<file path="config.mk">
export PLATFORM = ihp-sg13g2
export DESIGN_NAME = mic_trigger_decimator
export DESIGN_NICKNAME = d
export VERILOG_FILES = /design/src/rtl/mic_trigger_decimator.sv
export SDC_FILE = /design/constraint.sdc
export NUM_CORES = 1
export LEC_CHECK = 0
export BUFFER_PORTS_ARGS = -buffer_cell sg13g2_buf_1
export CELL_PAD_IN_SITES_DETAIL_PLACEMENT = 1
export CELL_PAD_IN_SITES_GLOBAL_PLACEMENT = 2
export CORE_ASPECT_RATIO = 0.75
export CORE_MARGIN = 22
export CORE_UTILIZATION = 43
export CTS_BUF_LIST = sg13g2_buf_8
export DETAILED_ROUTE_END_ITERATION = 6
export PLACE_DENSITY = 0.89
export SLEW_MARGIN = 15
export SYNTH_ARGS = -nofsm -noshare
export SYNTH_HDL_FRONTEND = slang
export SYNTH_SLANG_ARGS = --single-unit
</file>
<file path="constraint.sdc">
create_clock -name clk -period 5.7 [get_ports clk]
set_input_delay 0.285 -clock clk [delete_from_list [all_inputs] [get_ports clk]]
set_output_delay 0.285 -clock clk [all_outputs]
set_load 0.03 [all_outputs]
</file>
<file path="src/rtl/mic_trigger_decimator.sv">
// Power-of-two averaging of 12-bit mic samples feeding a rising-edge trigger FSM that releases frames; MIC_TRIG_AUTO_EN adds an ARM timeout auto-trigger.
// Latency: sample_valid one clk after the group-completing sample_en; no backpressure, the consumer takes every pulse.
module mic_trigger_decimator #(
  parameter int unsigned FRAME_LEN  = 96,
  parameter int unsigned TRIG_LEVEL = 2048,
  parameter int unsigned HOLDOFF    = 32,
  parameter int unsigned TIMEOUT    = 192
) (
  input  logic        clk,
  input  logic        reset,
  input  logic        sample_en,
  input  logic [11:0] mic_in,
  input  logic [1:0]  decim_sel,
  input  logic        pause_switch,
  output logic [11:0] sample_out,
  output logic        sample_valid,
  output logic        frame_start,
  output logic [11:0] peak_out,
  output logic        armed
);

  typedef enum logic [1:0] {IDLE, ARM, CAPTURE, HOLD} state_t;

  localparam logic [11:0] TRIG       = 12'(TRIG_LEVEL);
  localparam logic [6:0]  FRAME_LAST = 7'(FRAME_LEN - 1);
  localparam logic [7:0]  HOLD_LAST  = 8'(HOLDOFF - 1);

  state_t      state;
  state_t      state_nxt;

  logic [14:0] acc;
  logic [2:0]  grp_cnt;
  logic [1:0]  grp_sel;
  logic [1:0]  sel;
  logic [14:0] sum;
  logic [2:0]  grp_last;
  logic        ds_vld;
  logic [11:0] ds;

  logic [11:0] prev_ds;
  logic [11:0] run_peak;
  logic [11:0] peak_max;
  logic [6:0]  frm_cnt;
  logic [7:0]  hold_cnt;
  logic        crossing;
  logic        auto_fire;
  logic        emit;
  logic        emit_first;
  logic        frame_done;

  // The factor is taken from decim_sel only on the first sample of a group.
  always_comb begin
    sel      = (grp_cnt == 3'd0) ? decim_sel : grp_sel;
    sum      = acc + {3'b000, mic_in};
    grp_last = 3'((4'd1 << sel) - 4'd1);
    ds_vld   = sample_en && (grp_cnt == grp_last);
    ds       = 12'(sum >> sel);
  end

  always_ff @(posedge clk) begin
    if (reset) begin
      acc     <= '0;
      grp_cnt <= '0;
      grp_sel <= '0;
    end else if (sample_en) begin
      grp_sel <= sel;
      if (ds_vld) begin
        acc     <= '0;
        grp_cnt <= '0;
      end else begin
        acc     <= sum;
        grp_cnt <= grp_cnt + 3'd1;
      end
    end
  end

  assign crossing = (prev_ds < TRIG) && (ds >= TRIG);
  assign peak_max = (ds > run_peak) ? ds : run_peak;

`ifdef MIC_TRIG_AUTO_EN
  localparam logic [7:0] TO_LAST = 8'(TIMEOUT - 1);
  logic [7:0] to_cnt;

  assign auto_fire = (to_cnt == TO_LAST);

  // Held at zero outside ARM so it always starts fresh on entry.
  always_ff @(posedge clk) begin
    if (reset) begin
      to_cnt <= '0;
    end else if (ds_vld) begin
      if (state != ARM) begin
        to_cnt <= '0;
      end else if (to_cnt != TO_LAST) begin
        to_cnt <= to_cnt + 8'd1;
      end
    end
  end
`else
  assign auto_fire = 1'b0;
`endif

  always_ff @(posedge clk) begin
    if (reset) begin
      state <= IDLE;
    end else begin
      state <= state_nxt;
    end
  end

  // Every transition is paced by a decimated sample.
  always_comb begin
    state_nxt  = state;
    emit       = 1'b0;
    emit_first = 1'b0;
    frame_done = 1'b0;
    if (ds_vld) begin
      case (state)
        IDLE: begin
          if (!pause_switch) state_nxt = ARM;
        end
        ARM: begin
          if (pause_switch) begin
            state_nxt = IDLE;
          end else if (crossing || auto_fire) begin
            state_nxt  = CAPTURE;
            emit       = 1'b1;
            emit_first = 1'b1;
          end
        end
        CAPTURE: begin
          emit = 1'b1;
          if (frm_cnt == FRAME_LAST) begin
            frame_done = 1'b1;
            state_nxt  = HOLD;
          end
        end
        HOLD: begin
          if (hold_cnt == HOLD_LAST) state_nxt = pause_switch ? IDLE : ARM;
        end
        default: state_nxt = IDLE;
      endcase
    end
  end

  always_ff @(posedge clk) begin
    if (reset) begin
      prev_ds  <= 12'hFFF;
      run_peak <= '0;
      frm_cnt  <= '0;
      hold_cnt <= '0;
    end else if (ds_vld) begin
      prev_ds <= ds;
      if (emit_first) begin
        frm_cnt  <= 7'd1;
        run_peak <= ds;
      end else if (frame_done) begin
        frm_cnt <= '0;
      end else if (emit) begin
        frm_cnt  <= frm_cnt + 7'd1;
        run_peak <= peak_max;
      end
      if (frame_done) begin
        hold_cnt <= '0;
      end else if (state == HOLD && hold_cnt != HOLD_LAST) begin
        hold_cnt <= hold_cnt + 8'd1;
      end
    end
  end

  always_ff @(posedge clk) begin
    if (reset) begin
      sample_out   <= '0;
      sample_valid <= 1'b0;
      frame_start  <= 1'b0;
      peak_out     <= '0;
      armed        <= 1'b0;
    end else begin
      sample_valid <= emit;
      frame_start  <= emit_first;
      armed        <= (state == ARM);
      if (emit) sample_out <= ds;
      if (frame_done) peak_out <= peak_max;
    end
  end

endmodule
</file>
### Word-level counts from Yosys, hierarchy flattened

Index checks and enable logic that the tools add are counted.

| word-level totals | value |
|---|---|
| register bits after elaboration | 88 |
| latch bits | 0 |
| bits in writable memories | 0 |
| bits in read-only memories | 0 |
| input port bits | 18 |
| output and inout bits | 27 |
| word-level logic and storage cells | 75 |
| memories | 0 |

| operators by class | value |
|---|---|
| add/sub/neg operators | 5 |
| multiply operators | 0 |
| divide/modulo/power cells | 0 |
| magnitude comparators | 3 |
| equal/unequal tests | 12 |
| shifts and indexed selects | 2 |
| muxes and demuxes | 28 |
| bitwise gates (word level) | 0 |
| reduce and logical (&&, ||, !) cells | 12 |

Operators with widths:

| operator | count |
|---|---|
| $mux W12 | 4 |
| $mux W7 | 3 |
| $mux W8 | 2 |
| $add A15 B12 Y15 | 1 |
| $mux W15 | 1 |
| $shr A15 B2 Y12 | 1 |
| $ge A12 B12 Y1 const B | 1 |
| $gt A12 B12 Y1 | 1 |
| $lt A12 B12 Y1 const B | 1 |
| $mux W2 | 6 |
| $mux W1 | 9 |
| $add A8 B1 Y8 const B | 1 |
| $eq A8 B5 Y1 const B | 1 |
| $ne A2 B2 Y1 const B | 4 |
| $ne A8 B5 Y1 const B | 1 |
| $pmux W2 S4 | 1 |
| $add A7 B1 Y7 const B | 1 |
| $eq A7 B7 Y1 const B | 1 |
| $reduce_and A5 Y1 | 1 |
| $eq A2 B2 Y1 const B | 2 |
| $reduce_and A2 Y1 | 2 |
| $reduce_bool A2 Y1 | 2 |
| $add A3 B1 Y3 const B | 1 |
| $eq A3 B3 Y1 | 1 |
| other kinds (11) | 13 |

### Logic depth before layout (Yosys ltp)

Gate-level depths: netlist of the first run.

| depth | value |
|---|---|
| depth after elaboration | 12 |
| gate-level depth with buffers | 24 |
| gate-level depth less buffers | 15 |

### Worst setup path before layout of the first run

No wires, ideal clock.

| timing path | value |
|---|---|
| path type | input -> register |
| start | input port mic_in[1] |
| end | register run_peak[1] |
| setup time | 122 ps |
| arrival | 2661 ps |
| data required time | 5578 ps |
| slack | 2917 ps |
| stages on the path | 23 |
| buffers on the path | 8 |
| cell sequence | buf_4 or2_1 a221oi_1 buf_2 a21o_2 buf_8 nand4_1 buf_4 a221oi_1 buf_4 o21ai_1 buf_4 and4_2 o21ai_1 nand4_1 o21ai_1 buf_4 nand2_2 a21oi_1 nand2_1 nor3_2 buf_8 mux2_1 |

| on the way | value |
|---|---|
| cells in the longest elaborated chain, start to end | 10 |
| elaborated cells between the ends (all ways) | 18 |
| those cells by class | add/sub: 1; order compare: 2; eq/ne: 1; shift: 1; mux: 10; reduce/logical: 3 |

Ends and longest elaborated chain:

| element | line | RTL |
|---|---|---|
| start, declared | 12 | `input logic [11:0] mic_in,` |
| $add A15 B12 Y15 * | 54 | `sum = acc + {3'b000, mic_in};` |
| $shr A15 B2 Y12 * | 57 | `ds = 12'(sum >> sel);` |
| $ge A12 B12 Y1 | 77 | `assign crossing = (prev_ds < TRIG) && (ds >= TRIG);` |
| $logic_and A1 B1 Y1 | 77 |  |
| $mux W1 | 124 | `end else if (crossing \|\| auto_fire) begin` |
| $mux W1 | 122 | `if (pause_switch) begin` |
| $pmux W1 S2 or $mux W1 (tied branches) | 117 | `case (state)` |
| $mux W1 | 116 | `if (ds_vld) begin` |
| $reduce_bool A2 Y1 (no line) or $ne A2 B2 Y1 (tied branches) | n/a |  |
| $reduce_and A3 Y1 (no line) | n/a |  |
| end signal, assigned | 155 | `run_peak <= ds;` |
| end signal, assigned | 160 | `run_peak <= peak_max;` |
| end, declared | 41 | `logic [11:0] run_peak;` |

Every way passes the cells marked *; elsewhere a longest branch is shown, timed or not. The select of a mux whose other input is x is not followed.
A chain may end at the register's enable or synchronous reset.

### Worst setup path after layout of the first run

| timing path | value |
|---|---|
| start | register acc[1] |
| end | register run_peak[5] |

| on the way | value |
|---|---|
| cells in the longest elaborated chain, start to end | 10 |
| elaborated cells between the ends (all ways) | 18 |
| those cells by class | add/sub: 1; order compare: 2; eq/ne: 1; shift: 1; mux: 10; reduce/logical: 3 |

Ends and longest elaborated chain:

| element | line | RTL |
|---|---|---|
| start, declared | 31 | `logic [14:0] acc;` |
| start signal, assigned | 71 | `acc <= sum;` |
| $add A15 B12 Y15 * | 54 |  |
| $shr A15 B2 Y12 * | 57 |  |
| $ge A12 B12 Y1 | 77 |  |
| $logic_and A1 B1 Y1 | 77 |  |
| $mux W1 | 124 |  |
| $mux W1 | 122 |  |
| $pmux W1 S2 or $mux W1 (tied branches) | 117 |  |
| $mux W1 | 116 |  |
| $reduce_bool A2 Y1 (no line) or $ne A2 B2 Y1 (tied branches) | n/a |  |
| $reduce_and A3 Y1 (no line) | n/a |  |

Marks and branches as above.

==> flow_metrics.py, run 1 <==
metrics = {
    "layout": {
        "synthToLayoutAreaGrowth_pct": 7.98,
        "num-fill-cells": 1852,
        "mostFrequentLayoutCells": "nor2_1, buf_1, dfrbpq_1, tiehi, nand2_1",
        "final_common_cell": "nor2_1",
        "drive_gt1_frac": 0.0333,
        "fin_cells": 930,
        "post-route-util": 0.474,
        "nNetsFinal": 947,
        "design_area_um2": 11900,
        "antenna_cells": 0,
    },
    "placed_design": {
        "placedInstanceArea_um2": 11500,
        "dpl.hpwl_mm": 19.5,
        "dp.cells": 910,
        "port_buffers": 44,
        "routabilityCongestion": 0.478,
    },
    "global_routing": {
        "track_usage": 0.0788,
        "grt_max_degree": 17,
        "grt_overflow": 0,
        "grt_pass1_wl_mm": 39.0,
        "antenna_found_initial": 0,
        "grt_pass1_vias": 6034,
    },
    "critical_path": {
        "cp_num_buf_inv": 2,
        "cpMostUsedCell": "o21ai_1",
        "crit_fanout": 8,
        "crit_type": "reg -> reg",
        "r2r_slack_ns": 1.75,
        "worstSetupStartpointType": "flop",
        "cp-end-kind": "flop",
        "cp.arrival_ns": 4.06,
        "rr_worst_depth": 17,
        "crit_chain": "or2_1 -> a221oi_1 -> a21o_2 -> nand4_1 -> a221oi_1 -> o21ai_1 -> and4_2 -> o21ai_1 -> nand4_1 -> o21ai_1 -> buf_1 -> nand3_1 -> nand2_1 -> nor3_1 -> nor3_2 -> buf_1 -> mux2_1",
        "cp_data_required_time_ns": 5.81,
        "slowest_stage": "a221oi_1",
        "timing.rr.start": "acc[1]",
        "r2r_end": "run_peak[5]",
        "crit_family": "compound AO/OA/AOI/OAI gates",
        "cpPeakStageDelay_ns": 0.44,
    },
    "floorplan": {
        "die-area_um2": 41800,
        "rows": 36,
        "core-area_um2": 25100,
        "ios": 45,
        "die_h_um": 183,
        "fp.dieW_um": 229,
        "taps": 0,
        "initial_core_util": 0.439,
    },
    "synthesis": {
        "syn_avg_cell_area_um2": 13.5,
        "synth_area_leaders": "dfrbpq_1, nor2_1, o21ai_1",
        "synth_top_area_frac": 0.343,
        "synthDistinctLibCells": 37,
        "synth_area_um2": 11000,
        "synth-seq-area-share": 0.343,
        "yosysWarnings": 1,
        "yosys.area.top_type": "dfrbpq_1",
        "synth_seq_cells": 77,
        "synth_cells": 818,
    },
    "power_and_ir_drop": {
        "irDropWorstVdd_v": 0.00102,
        "p_per_area_nw_per_um2": 122,
        "leakagePower_nw": 772,
    },
    "sta": {
        "final.setup.tns_ns": 0,
        "fmaxAchievable_mhz": 253,
        "rsz0062_at_grt": "false",
        "clock_skew_ns": 0.0152,
        "final.min_clock_period_ns": 3.95,
        "drv_slew": 0,
        "drv_fanout": 1,
        "hold_viol": 0,
        "slew_headroom": 0.763,
        "tightest_slew_ns": 0.594,
        "finalSetupViolations": 0,
        "hold-worst-slack_ns": 0.308,
        "fin_crit_sh": 0.693,
    },
    "outcome": {
        "violations": "fanout limit",
        "status": "complete, but fails checks",
    },
    "clock_network": {
        "clockRootBuffer": "buf_8",
        "clockBufferDepth": 2,
        "cts_tree": "done",
        "cts_made_buffers": 17,
        "post-cts-setup-buffer-count": 0,
        "numClockSinks": 77,
        "holdBufCountCts": 0,
        "clkTransAtPathRegs_ns": 0.03,
        "worstSkewPairLatency_ns": 0.24,
        "cts.repair.resized": 0,
        "htreeDepth": 4,
    },
    "route": {
        "firstDrtPassIters": 4,
        "post-route-drc-count": 0,
        "dr.first_iter.drc_count": 313,
        "ant_nets": 0,
        "wl_per_cell_um": 26.2,
        "avgViaCountPerCell": 6.33,
        "wirelength_mm": 24.3,
        "routed-via-count": 5890,
    },
    "worst_hold_path": {
        "hp-start": "sample_out[5]",
        "min_to": "sample_out[5]",
        "hold_path.class": "reg -> reg",
        "hold_depth": 2,
    },
    "flow_run": {
        "max-cap-violations": 0,
    },
}
-- tightest hold or removal path, stage by stage (launching register included) --
cell	delay, ns
dfrbpq_1	0.18
nand2b_1	0.04
a21oi_1	0.05
-- routing by layer --
| layer | track usage | wire, um |
|---|---|---|
| Metal4 | 0.00137 | 471 |
| Metal3 | 0.122 | 10500 |
| Metal5 | 0 | 52 |
| Metal2 | 0.200 | 13300 |
-- how the worst max path moves through the flow --
| stage | to | slack [ns] | from | cells past startpoint |
|---|---|---|---|---|
| final | run_peak[5] | 1.75 | acc[1] | 17 |
| after global routing | run_peak[5] | 1.35 | acc[1] | 17 |
| after CTS | run_peak[5] | 1.74 | acc[1] | 17 |
| after detailed placement | run_peak[5] | 1.62 | mic_in[1] | 18 |
| after global placement | run_peak[0] | 1.88 | mic_in[1] | 18 |
| after floorplan | run_peak[1] | 2.92 | mic_in[1] | 23 |
-- cell type report --
| class | count | area, um^2 | area share |
|---|---|---|---|
| clock inverter | 3 | 16.3 | 0.00137 |
| timing repair buffer | 91 | 660 | 0.0556 |
| tie | 77 | 559 | 0.0470 |
| sequential | 77 | 3770 | 0.317 |
| inverter | 35 | 191 | 0.0160 |
| multi-input combinational | 630 | 6290 | 0.529 |
| clock buffer | 17 | 401 | 0.0337 |
-- registers in the layout, summed over array words and instances, names as in the netlist, 2 cells and up --
signal      cells
acc            15
frm_cnt         7
grp_cnt         3
grp_sel         2
hold_cnt        8
peak_out       12
run_peak       12
sample_out     12
state           2
-- per-stage QoR --
stage | power [mW] | setup slack, ns
after global placement | 1.06 | 1.88
after CTS | 1.45 | 1.74
after detailed placement | 1.07 | 1.62
after floorplan | 1.01 | 2.92
final | 1.44 | 1.75
after global routing | 1.51 | 1.35
-- cells in the mapped netlist --
library cell / n
a21o_1: 12
a21o_2: 1
a21oi_1: 41
a21oi_2: 2
a221oi_1: 19
a22oi_1: 21
and2_1: 21
and3_1: 5
and4_1: 13
and4_2: 1
buf_1: 40
buf_2: 17
buf_4: 13
buf_8: 5
dfrbpq_1: 77
inv_1: 35
mux2_1: 27
mux4_1: 2
nand2_1: 73
nand2_2: 2
nand2b_1: 12
nand3_1: 44
nand3b_1: 2
nand4_1: 25
nor2_1: 126
nor2_2: 4
nor2b_1: 10
nor3_1: 35
nor3_2: 4
nor4_1: 9
o21ai_1: 65
or2_1: 12
or3_1: 2
or4_1: 3
tiehi: 1
xnor2_1: 17
xor2_1: 20
-- cells by family after synthesis --
group	count (synthesis)	share of synthesized area
AND/OR/NAND/NOR	403	0.320
AO/OA/AOI/OAI	161	0.151
buffers and inverters	110	0.0855
flip-flops	77	0.343
XOR/XNOR	37	0.0488
multiplexers	29	0.0514
other	1	0.000659
-- power by group --
group | switching, mW | internal (mW)
logic | 0.204 | 0.108
clock network | 0.154 | 0.218
registers | 0.0119 | 0.747
Power figures use the tool's default switching activity.
==> run 2: changes to the inputs <==
CORE_UTILIZATION = 36   (was 43)
PLACE_DENSITY = 0.79   (was 0.89)
clock period = 3.5 ns   (was 5.7 ns; I/O delays follow)
==> run 2 against run 1 <==
Net effect: the flow still finishes with violations (fanout limit); cell count rose by 2.0%; core utilization is 6.9 points lower; clock skew fell by 0.0070 ns; register-to-register slack worse by 1.5 ns; clock power rose by 64%; combinational power grew 70%; sequential share of layout area shrank 0.43 points; worst setup slack got worse by 1.5 ns; first-iteration DRC count down 22%; critical path type unchanged; largest power group unchanged; highest routed layer unchanged.
==> flow_metrics.py, run 2 (synthesis gave the netlist of run 1 again) <==
metrics = {
    "global_routing": {
        "grt_max_degree": 17,
        "grt_pass1_wl_mm": 41.2,
        "grt_pass1_vias": 6215,
        "track_usage": 0.0716,
        "antenna_found_initial": 0,
        "grt_overflow": 0,
    },
    "layout": {
        "antenna_cells": 0,
        "regMostFlops": "acc",
        "post-route-util": 0.405,
        "final_common_cell": "nor2_1",
        "mostFrequentLayoutCells": "nor2_1, buf_1, dfrbpq_1, tiehi, nand2_1",
        "largest_reg_flops": 15,
        "nNetsFinal": 966,
        "drive_gt1_frac": 0.0400,
        "num-fill-cells": 2236,
        "design_area_um2": 12000,
        "fin_cells": 949,
        "synthToLayoutAreaGrowth_pct": 9.44,
    },
    "placed_design": {
        "dp.cells": 918,
        "place_ws_ns": 0.143,
        "placedInstanceArea_um2": 11500,
        "routabilityCongestion": 0.482,
        "port_buffers": 44,
        "dpl.hpwl_mm": 20.7,
    },
    "sta": {
        "finalWorstSetupSlack_ns": 0.282,
        "clock_skew_ns": 0.00814,
        "finalSetupViolations": 0,
        "hold-worst-slack_ns": 0.230,
        "drv_slew": 0,
        "drv_fanout": 1,
        "final.setup.tns_ns": 0,
        "hold_viol": 0,
        "final.min_clock_period_ns": 3.22,
        "slew_headroom": 0.782,
        "tightest_slew_ns": 0.547,
        "rsz0062_at_grt": "false",
        "fmaxAchievable_mhz": 311,
        "fin_crit_sh": 0.919,
    },
    "critical_path": {
        "crit_fanout": 8,
        "cp_num_buf_inv": 3,
        "crit_type": "reg -> reg",
        "cp_data_required_time_ns": 3.61,
        "slowest_stage": "nand4_1",
        "crit_chain": "or2_1 -> a221oi_1 -> a21o_2 -> nand4_1 -> a221oi_1 -> buf_2 -> o21ai_1 -> buf_1 -> o21ai_1 -> o21ai_1 -> nand4_1 -> and4_1 -> nand3_1 -> and4_1 -> a221oi_1 -> nor3_2 -> buf_2 -> mux2_1",
        "crit_family": "compound AO/OA/AOI/OAI gates",
        "cp.arrival_ns": 3.33,
        "cpPeakStageDelay_ns": 0.27,
        "worstSetupStartpointType": "flop",
        "cp-end-kind": "flop",
    },
    "route": {
        "post-route-drc-count": 0,
        "routed-via-count": 5885,
        "wirelength_mm": 25.7,
        "ant_nets": 0,
        "firstDrtPassIters": 4,
        "wl_per_cell_um": 27.1,
        "avgViaCountPerCell": 6.20,
        "dr.first_iter.drc_count": 244,
    },
    "power_and_ir_drop": {
        "p_total_mw": 2.38,
        "p_per_area_nw_per_um2": 198,
        "leakagePower_nw": 1050,
        "irDropWorstVdd_v": 0.00383,
    },
    "worst_hold_path": {
        "hold_path.class": "in -> reg",
    },
    "flow_run": {
        "max-cap-violations": 0,
    },
    "floorplan": {
        "initial_core_util": 0.370,
        "taps": 0,
        "die_h_um": 195,
        "core-area_um2": 29700,
        "fp.dieW_um": 246,
        "rows": 39,
        "ios": 45,
        "die-area_um2": 48100,
    },
    "clock_network": {
        "clkTransAtPathRegs_ns": 0.03,
        "clockBufferDepth": 2,
        "cts_tree": "done",
        "clockRootBuffer": "buf_8",
        "htreeDepth": 4,
        "holdBufCountCts": 0,
        "numClockSinks": 77,
        "worstSkewPairLatency_ns": 0.24,
        "cts_made_buffers": 17,
    },
    "outcome": {
        "status": "complete, but fails checks",
        "violations": "fanout limit",
    },
}
==> run 2: cell types whose count changed in the layout (fill, tap and decap cells not counted), sizes merged <==
cell  previous run  this run
buf            108       127
==> run 2: routing by layer <==
metal / vias up / wire length [um] / track usage / part of all wire
Metal5: - / 11 / 0 / 0.00043
Metal4: 2 / 517 / 0 / 0.020
Metal3: 85 / 11200 / 0.112 / 0.43
Metal2: 2724 / 14000 / 0.182 / 0.54
Metal1: 3074 / - / - / -
==> run 2: area by class of cell <==
type	instances	area, um^2	area share
timing repair buffer	110	813	0.0675
inverter	35	191	0.0158
clock buffer	17	401	0.0333
sequential	77	3770	0.313
multi-input combinational	630	6300	0.523
tie	77	559	0.0464
clock inverter	3	16.3	0.00136
==> run 2: where the power goes <==
| group | internal [mW] | switching [mW] | total (mW) |
|---|---|---|---|
| clock | 0.356 | 0.256 | 0.613 |
| sequential | 1.22 | 0.0188 | 1.24 |
| combinational | 0.186 | 0.345 | 0.531 |
==> run 2: final timing paths <==
check                       from             end  slack, ns  cells past startpoint
setup reg to reg          acc[1]     run_peak[6]       0.28                     18
hold / removal      pause_switch        state[0]       0.23                      4
hold reg to reg   sample_out[10]  sample_out[10]       0.30                      2
setup / recovery          acc[1]     run_peak[6]       0.28                     18
==> run 2: tightest hold or removal path, cell delays in order <==
cell	delay [ns]
buf_1	0.09
a21oi_1	0.06
nor2_1	0.06
nor3_1	0.04
==> run 2: repair_timing <==
action	in CTS	in global routing
resized for setup	0	2
setup endpoints to repair	0	16
setup buffers	0	11
==> run 3: changes to the inputs <==
CORE_UTILIZATION = 43   (was 36)
PLACE_DENSITY = 0.89   (was 0.79)
clock period = 4.15 ns   (was 3.5 ns; I/O delays follow)
==> run 3 against run 2 <==
Net effect: the run still ends with fanout limit unresolved; worst setup slack better by 0.12 ns; final area fell by 1.1%; fmax is 14% lower; combinational power down 18%; die area decreased by 13%; count of clock-buffer cells in the layout is the same; critical endpoint is now run_peak[5]; largest cell class unchanged.
==> flow_metrics.py, run 3 (synthesis gave the netlist of run 1 again) <==
metrics = {
    "clock_network": {
        "post-cts-setup-buffer-count": 0,
        "clkTransAtPathRegs_ns": 0.03,
        "cts_made_buffers": 17,
        "holdBufCountCts": 0,
        "cts_tree": "done",
        "htreeDepth": 4,
        "worstSkewPairLatency_ns": 0.24,
        "numClockSinks": 77,
        "clockRootBuffer": "buf_8",
        "cts.repair.resized": 0,
        "clockBufferDepth": 2,
    },
    "sta": {
        "drv_fanout": 1,
        "fmaxAchievable_mhz": 267,
        "final.setup.tns_ns": 0,
        "tightest_slew_ns": 0.514,
        "rsz0062_at_grt": "false",
        "hold_viol": 0,
        "finalSetupViolations": 0,
        "fin_crit_sh": 0.903,
        "final.min_clock_period_ns": 3.75,
        "drv_slew": 0,
        "slew_headroom": 0.795,
        "clock_skew_ns": 0.00993,
    },
    "route": {
        "wl_per_cell_um": 26.6,
        "routed-via-count": 5953,
        "wl_metal3_mm": 10.8,
        "wirelength_mm": 24.8,
        "firstDrtPassIters": 4,
        "wl_metal4_um": 641,
        "post-route-drc-count": 0,
        "ant_nets": 0,
        "dr.first_iter.drc_count": 300,
        "avgViaCountPerCell": 6.37,
        "wl_metal2_mm": 13.3,
    },
    "power_and_ir_drop": {
        "p_clk_frac": 0.255,
        "p_seq_frac": 0.526,
        "power_switching_mw": 0.505,
        "leakagePower_nw": 773,
        "irDropWorstVdd_v": 0.00357,
        "p_int_mw": 1.48,
        "pwr-share-comb": 0.219,
        "swShare": 0.255,
        "p_per_area_nw_per_um2": 166,
    },
    "layout": {
        "num-fill-cells": 1842,
        "design_area_um2": 11900,
        "nNetsFinal": 951,
        "final_common_cell": "nor2_1",
        "regMostFlops": "acc",
        "fin_cells": 934,
        "mostFrequentLayoutCells": "nor2_1, buf_1, dfrbpq_1, tiehi, nand2_1",
        "largest_reg_flops": 15,
        "drive_gt1_frac": 0.0332,
        "antenna_cells": 0,
        "synthToLayoutAreaGrowth_pct": 8.24,
    },
    "global_routing": {
        "track_usage": 0.0804,
        "grt_overflow": 0,
        "grt_pass1_wl_mm": 39.7,
        "grt_pass1_vias": 6073,
        "antenna_found_initial": 0,
        "grt_max_degree": 17,
    },
    "critical_path": {
        "cpPeakStageDelay_ns": 0.34,
        "cp_data_required_time_ns": 4.26,
        "crit_chain": "or2_1 -> a221oi_1 -> a21o_2 -> nand4_1 -> a221oi_1 -> buf_1 -> o21ai_1 -> and4_2 -> o21ai_1 -> nand4_1 -> o21ai_1 -> buf_1 -> nand2_1 -> nand2_1 -> nor3_1 -> nor3_2 -> buf_1 -> mux2_1",
        "crit_fanout": 8,
        "slowest_stage": "a221oi_1",
        "cp-end-kind": "flop",
        "worstSetupStartpointType": "flop",
        "crit_type": "reg -> reg",
        "cp.arrival_ns": 3.85,
    },
    "floorplan": {
        "ios": 45,
        "rows": 36,
        "fp.dieW_um": 229,
        "die_h_um": 183,
        "taps": 0,
        "die-area_um2": 41800,
        "initial_core_util": 0.439,
        "core-area_um2": 25100,
    },
    "placed_design": {
        "dpl.hpwl_mm": 20.0,
        "dp.cells": 914,
        "routabilityCongestion": 0.472,
        "port_buffers": 44,
        "placedInstanceArea_um2": 11500,
    },
    "outcome": {
        "status": "complete, but fails checks",
        "violations": "fanout limit",
    },
    "flow_run": {
        "max-cap-violations": 0,
    },
    "worst_hold_path": {
        "hold_path.class": "in -> reg",
    },
}
run 3: cell types whose count changed in the layout (fill, tap and decap cells not counted), sizes merged:
cell and change:
buf -15
run 3: metal layers:
metal,part of all wire,GRT usage
Metal2,0.54,0.201
Metal3,0.44,0.128
Metal4,0.026,0
Metal5,0.00016,0
run 3: final cells by class:
class	instances	area, um^2	share of cell area
Sequential cell	77	3770	0.317
Clock buffer	17	401	0.0336
Inverter	35	191	0.0160
Tie cell	77	559	0.0469
Multi-Input combinational cell	630	6290	0.528
Timing Repair Buffer	95	689	0.0579
Clock inverter	3	16.3	0.00137
run 3: per-stage QoR:
| stage | worst slack, ns | utilization | hold WS, ns | total power [mW] |
|---|---|---|---|---|
| 6_report | 0.403 | 0.475 | 0.242 | 1.98 |
| 5_1_grt | 0.106 | 0.475 | 0.255 | 2.08 |
| 4_1_cts | 0.411 | 0.475 | 0.243 | 2.00 |
| 3_5_place_dp | 0.355 | 0.458 | 0.293 | 1.48 |
| 3_3_place_gp | 0.597 | 0.458 | 0.294 | 1.46 |
| 2_1_floorplan | 1.44 | - | 0.272 | 1.39 |
run 3: worst max-delay path, delay by kind of cell (launching register included):
family | cells | cell delay (ns)
muxes | 1 | 0.22
AOI/OAI and AO/OA | 6 | 1.34
DFF | 1 | 0.25
and+or+nand+nor | 8 | 1.18
buffers and inverters | 3 | 0.64
run 3: path summary, 6_finish.rpt:
path / startpoint / to / slack, ns / cells past startpoint
max reg2reg: acc[1] / run_peak[5] / 0.40 / 18
min reg2reg: run_peak[11] / run_peak[11] / 0.30 / 2
max: acc[1] / run_peak[5] / 0.40 / 18
min: pause_switch / state[0] / 0.24 / 4
run 3: power by group through the flow:
stage / Clock [mW] / Combinational [mW] / Sequential (mW)
final: 0.506 / 0.433 / 1.04
after global routing: 0.551 / 0.482 / 1.04
after CTS: 0.523 / 0.430 / 1.04
after detailed placement: 0 / 0.429 / 1.05
after global placement: 0 / 0.414 / 1.05
after floorplan: 0 / 0.352 / 1.04
